## src/rtl/qspi_tx_shifter_pkg.sv

```systemverilog
// Shared lane-mode constants, FSM encoding and bit-group helpers for the QSPI TX shifter.
package qspi_pkg;

    localparam logic [1:0] LANE_SINGLE = 2'b00;
    localparam logic [1:0] LANE_DUAL   = 2'b01;
    localparam logic [1:0] LANE_QUAD   = 2'b10;

    typedef enum logic [1:0] {
        ST_IDLE  = 2'd0,
        ST_LOAD  = 2'd1,
        ST_SHIFT = 2'd2,
        ST_FIN   = 2'd3
    } qspi_state_e;

    function automatic logic [2:0] bits_per_sck(input logic [1:0] mode);
        case (mode)
            LANE_DUAL: bits_per_sck = 3'd2;
            LANE_QUAD: bits_per_sck = 3'd4;
            default:   bits_per_sck = 3'd1;
        endcase
    endfunction

    // Index of the last bit-group within a byte (groups per byte minus one).
    function automatic logic [2:0] last_group(input logic [1:0] mode);
        case (mode)
            LANE_DUAL: last_group = 3'd3;
            LANE_QUAD: last_group = 3'd1;
            default:   last_group = 3'd7;
        endcase
    endfunction

    function automatic logic [3:0] lane_oe(input logic [1:0] mode);
        case (mode)
            LANE_DUAL: lane_oe = 4'b0011;
            LANE_QUAD: lane_oe = 4'b1111;
            default:   lane_oe = 4'b0001;
        endcase
    endfunction

    // MSB-first group grp of byte byte_idx; unused lanes read as 0.
    function automatic logic [3:0] bit_group(input logic [31:0] word,
                                             input logic [1:0]  byte_idx,
                                             input logic [2:0]  grp,
                                             input logic [1:0]  mode);
        logic [7:0] b;
        logic [7:0] sh;
        logic [2:0] amt;
        b   = word[{byte_idx, 3'b000} +: 8];
        amt = grp * bits_per_sck(mode);
        sh  = b << amt;
        case (mode)
            LANE_QUAD: bit_group = sh[7:4];
            LANE_DUAL: bit_group = {2'b00, sh[7:6]};
            default:   bit_group = {3'b000, sh[7]};
        endcase
    endfunction

endpackage

```

## src/rtl/qspi_tx_shifter_sck_gen.sv

```systemverilog
// SCK generator: CLK_DIV clk cycles per half-period, with one-cycle rise/fall strobes.
module qspi_sck_gen #(
    parameter int CLK_DIV = 2
) (
    input  logic clk,
    input  logic reset,
    input  logic en_i,
    input  logic clr_i,
    output logic sck_o,
    output logic rise_tick_o,
    output logic fall_tick_o
);

    localparam int CW = (CLK_DIV > 1) ? $clog2(CLK_DIV) : 1;

    logic [CW-1:0] cnt_q, cnt_d;
    logic          sck_q, sck_d;
    logic          half_done;

    assign half_done = (cnt_q == CW'(CLK_DIV - 1));

    always_comb begin
        cnt_d = cnt_q;
        sck_d = sck_q;
        if (clr_i) begin
            cnt_d = '0;
            sck_d = 1'b0;
        end else if (en_i) begin
            if (half_done) begin
                cnt_d = '0;
                sck_d = ~sck_q;
            end else begin
                cnt_d = cnt_q + 1'b1;
            end
        end
    end

    always_ff @(posedge clk) begin
        if (reset) begin
            cnt_q <= '0;
            sck_q <= 1'b0;
        end else begin
            cnt_q <= cnt_d;
            sck_q <= sck_d;
        end
    end

    // Strobes fire in the cycle whose clock edge performs the toggle.
    assign rise_tick_o = en_i && !clr_i && half_done && !sck_q;
    assign fall_tick_o = en_i && !clr_i && half_done &&  sck_q;
    assign sck_o       = sck_q;

endmodule

```

## src/rtl/qspi_tx_shifter.sv

```systemverilog
// Pops 32-bit words from an FWFT FIFO and serialises them onto 1/2/4 QSPI lanes, SPI mode 0.
module qspi_tx_shifter
    import qspi_pkg::*;
#(
    parameter int CLK_DIV = 2
) (
    input  logic        clk,
    input  logic        reset,
    input  logic        start,
    input  logic [15:0] byte_count,
    input  logic [1:0]  lane_mode,
    input  logic [31:0] fifo_dout,
    input  logic        fifo_empty,
    output logic        fifo_rd_en,
    output logic        sck,
    output logic [3:0]  io_out,
    output logic [3:0]  io_oe,
    output logic        busy,
    output logic        done,
    output logic        stall,
    output qspi_state_e dbg_state
);

    qspi_state_e state_q, state_d;
    logic [15:0] remaining_q, remaining_d;
    logic [1:0]  mode_q, mode_d;
    logic [31:0] shreg_q, shreg_d;
    logic [1:0]  byte_idx_q, byte_idx_d;
    logic [2:0]  grp_q, grp_d;
    logic [3:0]  io_out_q, io_out_d;
    logic        sent_q, sent_d;
    logic        rise_tick, fall_tick;

    qspi_sck_gen #(.CLK_DIV(CLK_DIV)) u_sck_gen (
        .clk         (clk),
        .reset       (reset),
        .en_i        (state_q == ST_SHIFT),
        .clr_i       (state_q != ST_SHIFT),
        .sck_o       (sck),
        .rise_tick_o (rise_tick),
        .fall_tick_o (fall_tick)
    );

    always_comb begin
        state_d     = state_q;
        remaining_d = remaining_q;
        mode_d      = mode_q;
        shreg_d     = shreg_q;
        byte_idx_d  = byte_idx_q;
        grp_d       = grp_q;
        io_out_d    = io_out_q;
        sent_d      = sent_q;
        fifo_rd_en  = 1'b0;
        stall       = 1'b0;
        case (state_q)
            ST_IDLE: begin
                if (start) begin
                    remaining_d = byte_count;
                    mode_d      = (lane_mode == 2'b11) ? LANE_SINGLE : lane_mode;
                    sent_d      = 1'b0;
                    io_out_d    = 4'b0000;
                    state_d     = (byte_count == 16'd0) ? ST_FIN : ST_LOAD;
                end
            end
            ST_LOAD: begin
                if (!fifo_empty) begin
                    fifo_rd_en = 1'b1;
                    shreg_d    = fifo_dout;
                    byte_idx_d = 2'd0;
                    grp_d      = 3'd0;
                    io_out_d   = bit_group(fifo_dout, 2'd0, 3'd0, mode_q);
                    state_d    = ST_SHIFT;
                end else begin
                    // An empty FIFO before the first word is just start-up latency.
                    stall = sent_q;
                end
            end
            ST_SHIFT: begin
                if (fall_tick) begin
                    if (grp_q == last_group(mode_q)) begin
                        remaining_d = remaining_q - 16'd1;
                        if (remaining_q == 16'd1) begin
                            state_d = ST_FIN;
                        end else if (byte_idx_q == 2'd3) begin
                            sent_d  = 1'b1;
                            state_d = ST_LOAD;
                        end else begin
                            byte_idx_d = byte_idx_q + 2'd1;
                            grp_d      = 3'd0;
                            io_out_d   = bit_group(shreg_q, byte_idx_q + 2'd1, 3'd0, mode_q);
                        end
                    end else begin
                        grp_d    = grp_q + 3'd1;
                        io_out_d = bit_group(shreg_q, byte_idx_q, grp_q + 3'd1, mode_q);
                    end
                end
            end
            ST_FIN: begin
                io_out_d = 4'b0000;
                state_d  = ST_IDLE;
            end
            default: state_d = ST_IDLE;
        endcase
    end

    always_ff @(posedge clk) begin
        if (reset) begin
            state_q     <= ST_IDLE;
            remaining_q <= 16'd0;
            mode_q      <= LANE_SINGLE;
            shreg_q     <= 32'd0;
            byte_idx_q  <= 2'd0;
            grp_q       <= 3'd0;
            io_out_q    <= 4'b0000;
            sent_q      <= 1'b0;
        end else begin
            state_q     <= state_d;
            remaining_q <= remaining_d;
            mode_q      <= mode_d;
            shreg_q     <= shreg_d;
            byte_idx_q  <= byte_idx_d;
            grp_q       <= grp_d;
            io_out_q    <= io_out_d;
            sent_q      <= sent_d;
        end
    end

    assign io_out    = io_out_q;
    assign io_oe     = (state_q == ST_LOAD || state_q == ST_SHIFT) ? lane_oe(mode_q) : 4'b0000;
    assign busy      = (state_q != ST_IDLE);
    assign done      = (state_q == ST_FIN);
    assign dbg_state = state_q;

    // rise_tick is informational only: data never changes on the rising edge.
    logic unused_rise;
    assign unused_rise = rise_tick;

endmodule

```

## config.mk

```make
export PLATFORM = asap7
export DESIGN_NAME = qspi_tx_shifter
export DESIGN_NICKNAME = d
export VERILOG_FILES = /design/src/rtl/qspi_tx_shifter_pkg.sv /design/src/rtl/qspi_tx_shifter_sck_gen.sv /design/src/rtl/qspi_tx_shifter.sv
export SDC_FILE = /design/constraint.sdc
export NUM_CORES = 1
export LEC_CHECK = 0
export BUFFER_PORTS_ARGS = -buffer_cell BUFx2_ASAP7_75t_R
export CAP_MARGIN = 20
export CORE_MARGIN = 2
export CORE_UTILIZATION = 60
export CORNER = BC
export CTS_BUF_LIST = BUFx16f_ASAP7_75t_R
export DETAILED_ROUTE_END_ITERATION = 16
export MAX_ROUTING_LAYER = M5
export PLACE_DENSITY_LB_ADDON = 0.2
export RECOVER_POWER = 25
export REMOVE_ABC_BUFFERS = 1
export SLEW_MARGIN = 20
export SYNTH_ARGS = -nofsm -noshare
export SYNTH_HDL_FRONTEND = slang
export SYNTH_SLANG_ARGS = --single-unit
```

## constraint.sdc

```tcl
# times in ps, capacitances in fF
create_clock -name clk -period 730 [get_ports clk]
set_input_delay 36.5 -clock clk [delete_from_list [all_inputs] [get_ports clk]]
set_output_delay 36.5 -clock clk [all_outputs]
set_load 2 [all_outputs]
```

==> results of run 1 <==
-- how the worst min path moves through the flow --
stage / from / depth (start not counted) / slack [ps] / to
2_1_floorplan: reset / 1 / 31 / remaining_q[13]
3_3_place_gp: sent_q / 1 / 41 / sent_q
3_5_place_dp: sent_q / 1 / 41 / sent_q
4_1_cts: fifo_dout[16] / 2 / 18 / shreg_q[16]
5_1_grt: fifo_dout[3] / 2 / 19 / shreg_q[3]
6_report: fifo_dout[16] / 2 / 20 / shreg_q[16]
-- power by group through the flow --
stage	combinational [mW]	sequential [mW]	clock (mW)
3_5_place_dp	0.386	0.240	0
5_1_grt	0.407	0.239	0.186
2_1_floorplan	0.335	0.240	0
4_1_cts	0.388	0.237	0.181
6_report	0.391	0.237	0.180
3_3_place_gp	0.383	0.240	0
-- cells in the final DEF (no fill, tap or decap), types with 4 or more instances in the layout --
cell,n
AND2x2,22
AND3x1,23
AND4x1,10
AO21x1,41
AO221x1,8
AO32x1,7
AOI21x1,15
BUFx16f,9
BUFx2,68
DFFHQNx1,64
INVx1,55
INVx2,4
NAND2x1,53
NOR2x1,18
OA211x2,64
OA21x2,30
OAI21x1,11
OR2x2,24
OR3x1,17
OR4x1,4
-- critical path: stages (launching register included) --
cell      delay, ps
DFFHQNx1         52
INVx1            22
OR3x1            24
BUFx3            27
INVx1            76
BUFx2            30
-- state kept, by name, summed over array words and instances, names as in the netlist --
register / flops
remaining_q: 16
dbg_state: 2
sent_q: 1
grp_q: 3
u_sck_gen.sck_o: 1
mode_q: 2
byte_idx_q: 2
u_sck_gen.cnt_q: 1
shreg_q: 32
io_out: 4
-- metrics by stage --
stage	util, %	instances	hold slack, ps
after detailed placement	65.60	636	41.08
after floorplan	-	492	31.23
after global placement	65.60	636	40.55
after CTS	68.90	652	17.98
after global routing	68.88	652	18.63
final	68.88	652	20.26
-- cell type report --
| class | instances | area [µm²] | area share, % |
|---|---|---|---|
| Multi-Input combinational cell | 372 | 38.05 | 54.48 |
| Sequential cell | 64 | 18.66 | 26.72 |
| Clock buffer | 9 | 2.887 | 4.133 |
| Timing Repair Buffer | 70 | 5.132 | 7.347 |
| Inverter | 56 | 2.493 | 3.569 |
| Clock inverter | 7 | 0.4666 | 0.6679 |
| Tap cell | 74 | 2.158 | 3.089 |
-- cell families after synthesis --
group,after synthesis,share of synthesized area [%]
flip-flops,64,29.70
AND/OR/NAND/NOR,179,25.75
XOR/XNOR,2,0.5336
buffers and inverters,97,9.745
AO/OA/AOI/OAI,191,34.27
-- layer usage --
layer  up-vias  routed length, µm  part of all wire (%)  track usage [%]
M7           -                  0                     0                -
M3         339                566                    43            13.77
M4          63                152                    12            2.925
M6           0                  0                     0                -
M2        2629                535                    40            19.26
M5           0                 67                   5.1            2.954
M1        1974                  -                     -                -
==> impl_metrics.json, run 1 <==
{
  "status": "finished clean",
  "r2r_slack_ps": 415,
  "power_frac_clock_pct": 22.3,
  "arrival_ps": 297,
  "gp_congestion": 0.6310,
  "track_usage_pct": 10.29,
  "place_area_um2": 66.53,
  "drv_cap": 0,
  "r2r-end": "io_out[1]",
  "fill_cells": 569,
  "viasPerCell": 7.676,
  "holdBufCountCts": 0,
  "finalPower_mw": 0.8074,
  "cts_sinks": 64,
  "setup_slack_ps": 396.8,
  "rows": 37,
  "dp_slack_ps": 416.4,
  "ys_seq_elements": 64,
  "overflow": 0,
  "grt_start_max_net_pins": 49,
  "firstDrtPassIters": 4,
  "synth.distinct_cells": 36,
  "comb_power_share_pct": 48.4,
  "internal_power_mw": 0.5043,
  "ys_top_cells_by_area": "DFFHQNx1, OA211x2, NAND2x1",
  "cts_root_buffer": "BUFx16f",
  "cts_tree": "done",
  "syn_area_um2": 62.84,
  "setup_viol": 0,
  "vias": 5005,
  "rr_startpoint": "byte_idx_q[0]",
  "area_growth_pct": 11.16,
  "drive_gt1_share_pct": 40.14,
  "final-hold-violation-count": 0,
  "p_seq_share_pct": 29.3,
  "p_sw_mw": 0.3031,
  "wirelength_mm": 1.321,
  "clkTransAtPathRegs_ps": 8,
  "ant_nets": 0,
  "required_ps": 694,
  "grt_pass1_vias": 4445,
  "worst_pin_slew_ps": 208.2,
  "io_buffers": 68,
  "end_kind": "primary output",
  "ys_seq_area_share_pct": 29.70,
  "ys.flop_type": "DFFHQNx1",
  "synthTopCellsByCount": "DFFHQNx1, OA211x2, NAND2x1",
  "cts_htree_levels": 3,
  "cts_resized": 0,
  "drv_slew": 0,
  "rsz0062_at_grt": "false",
  "core_um2": 101.4,
  "power.density_mw_per_mm2": 11560,
  "numCtsBuffers": 9,
  "tns_ps": 0,
  "synth_warnings": 1,
  "async_flop_share_pct": 0,
  "synth_cells": 533,
  "synth_area_per_cell_um2": 0.1179,
  "synth_top_cell_area_share_pct": 29.70,
  "hold_class": "input pin to flop",
  "clockBufferDepth": 2,
  "dp_hpwl_um": 968.9,
  "clk_latency_ps": 37,
  "reg2regPathDepth": 9,
  "path_class": "flop to primary output",
  "fmax_mhz": 3001,
  "grt_pass1_wl_mm": 2.107,
  "diodes": 0,
  "p_leak_nw": 46.63,
  "dieArea_um2": 202.6,
  "switching_share_pct": 37.54,
  "start_kind": "flop",
  "synth_top_area_cell": "DFFHQNx1",
  "irDropWorstVdd_mv": 5.445,
  "clock-skew-final_ps": 2.615,
  "die_h_um": 14.23,
  "path_max_fanout": 45,
  "min_period_ps": 333.2,
  "drt_iter0_markers": 147,
  "critPathLaunch": "dbg_state[1]",
  "cts_setup_buffers": 0,
  "worst_slew_margin_rel_pct": 34.95,
  "finalCritPeriodShare_pct": 45.65,
  "drc_errors": 0,
  "crit_path_end": "fifo_rd_en",
  "final_cell_area_um2": 69.85,
  "final_nets": 627,
  "die_x_um": 14.23,
  "initial_utilization_pct": 61.96,
  "wl_per_cell_um": 2.026,
  "io_pins": 69
}
Note: power is estimated with default switching activity, not from simulation.
==> run 2: changes to the inputs <==
CORE_UTILIZATION = 53   (was 60)
clock period = 294 ps   (was 730 ps; I/O delays follow)
==> run 2 against run 1 <==
Compared with the run above: hold slack lost 18 ps; total power grew to 2.5 times the previous value; critical path depth grew 3; core utilization shrank 5.4 points; highest routed layer unchanged.
==> impl_metrics.json, run 2 (same netlist as run 1, synthesis figures left out) <==
{
  "status": "finished clean",
  "p_leak_nw": 48.86,
  "track_usage_pct": 9.443,
  "numCtsBuffers": 9,
  "hold_class": "input pin to flop",
  "start_kind": "flop",
  "area_growth_pct": 14.87,
  "cts_tree": "done",
  "grt_pass1_wl_mm": 2.178,
  "drt_iter0_markers": 152,
  "clock-skew-final_ps": 2.911,
  "path_cells": "XNOR2x1 > NAND2x1 > OR3x1 > OA211x2 > OR3x1 > OA211x2 > AO21x1 > OA211x2",
  "seq_area_um2": 18.66,
  "clockBufferDepth": 2,
  "vias": 5111,
  "largest_register_ffs": 32,
  "grt_start_max_net_pins": 35,
  "dp_hpwl_mm": 1.018,
  "required_ps": 325,
  "final_cell_area_um2": 72.19,
  "cts_root_buffer": "BUFx16f",
  "multi_input_area_um2": 38.05,
  "dp_slack_ps": 28.71,
  "cts_sinks": 64,
  "drc_errors": 0,
  "cts_setup_buffers": 0,
  "top_register": "shreg_q",
  "fill_cells": 617,
  "irDropWorstVdd_mv": 14.98,
  "io_buffers": 68,
  "final_cell_mix": "BUFx2, OA211x2, DFFHQNx1",
  "die_h_um": 14.89,
  "io_pins": 69,
  "utilization_pct": 63.47,
  "path_class": "flop to flop",
  "arrival_ps": 297,
  "drv_cap": 0,
  "place_area_um2": 68.02,
  "crit_buf_inv": 0,
  "cts_htree_levels": 3,
  "core_um2": 113.7,
  "final_cells": 683,
  "cp_slowest_cell": "DFFHQNx1",
  "wl_per_cell_um": 2.000,
  "drive_gt1_share_pct": 42.81,
  "gp_congestion": 0.6353,
  "wirelength_mm": 1.366,
  "firstDrtPassIters": 4,
  "final-hold-violation-count": 0,
  "clk_latency_ps": 38,
  "grt_pass1_vias": 4556,
  "power.density_mw_per_mm2": 28060,
  "drv_slew": 0,
  "worst_slew_margin_rel_pct": 64.70,
  "finalCritPeriodShare_pct": 90.33,
  "cts_resized": 0,
  "overflow": 0,
  "final_nets": 654,
  "dieArea_um2": 221.7,
  "initial_utilization_pct": 55.26,
  "rows": 39,
  "setup_viol": 0,
  "fmax_mhz": 3766,
  "cpLargestDelayFamily": "compound AO/OA/AOI/OAI gates",
  "viasPerCell": 7.483,
  "slowest_delay_ps": 65,
  "clkTransAtPathRegs_ps": 8,
  "die_x_um": 14.89,
  "min_period_ps": 265.6,
  "path_max_fanout": 11,
  "setup_slack_ps": 28.44,
  "placed_cells": 655,
  "end_kind": "flop",
  "ant_nets": 0,
  "diodes": 0,
  "rsz0062_at_grt": "false",
  "final_common_cell": "BUFx2",
  "worst_pin_slew_ps": 112.9,
  "crit_top_cell": "OA211x2"
}
## run 2: cell count changes in the layout (fill, tap and decap cells not counted)
cell,delta
BUFx2,+15
BUFx3,+11
BUFx6f,+1
INVx2,-1
INVx3,+1
## run 2: timing repair
action                                  4_1_cts  5_1_grt
endpoints found under the setup margin        0        0
hold buffers                                 12        0
hold endpoints to repair                     12        0
## run 2: path summary, 6_finish.rpt
path,slack (ps),end,cells after the start,start
max,28,io_out[0],8,mode_q[1]
min reg2reg,42,u_sck_gen.cnt_q,1,u_sck_gen.cnt_q
max reg2reg,28,io_out[0],8,mode_q[1]
min,3,remaining_q[15],3,byte_count[15]
## run 2: tightest hold or removal path: stages
cell and delay, ps:
BUFx2 14, AOI21x1 9, AOI221x1 11
## run 2: report_power, final
| group | switching [mW] | internal [mW] | total [mW] |
|---|---|---|---|
| combinational | 0.508 | 0.488 | 0.996 |
| clock | 0.164 | 0.287 | 0.451 |
| sequential | 0.0894 | 0.489 | 0.579 |
## run 2: final cells by class
| type | count | share of cell area [%] |
|---|---|---|
| Clock buffer | 9 | 3.999 |
| Clock inverter | 7 | 0.6665 |
| Multi-Input combinational cell | 372 | 52.72 |
| Sequential cell | 64 | 25.85 |
| Tap cell | 78 | 3.151 |
| Timing Repair Buffer | 97 | 10.16 |
| Inverter | 56 | 3.454 |
## run 2: metrics by stage
step	TNS, ps	hold WS, ps	power [mW]
final	0	2.518	2.025
after global routing	0	1.888	2.089
after CTS	0	0.4097	2.026
after detailed placement	0	37.32	1.572
after global placement	0	37.08	1.563
after floorplan	-302.5	9.434	1.426
## run 2: metal layers
layer	wire length (µm)	vias to the layer above	global-route usage (%)
M1	-	2027	-
M2	570	2729	18.05
M3	591	305	12.30
M4	128	50	2.060
M5	76	0	3.267
M6	0	0	-
M7	0	-	-
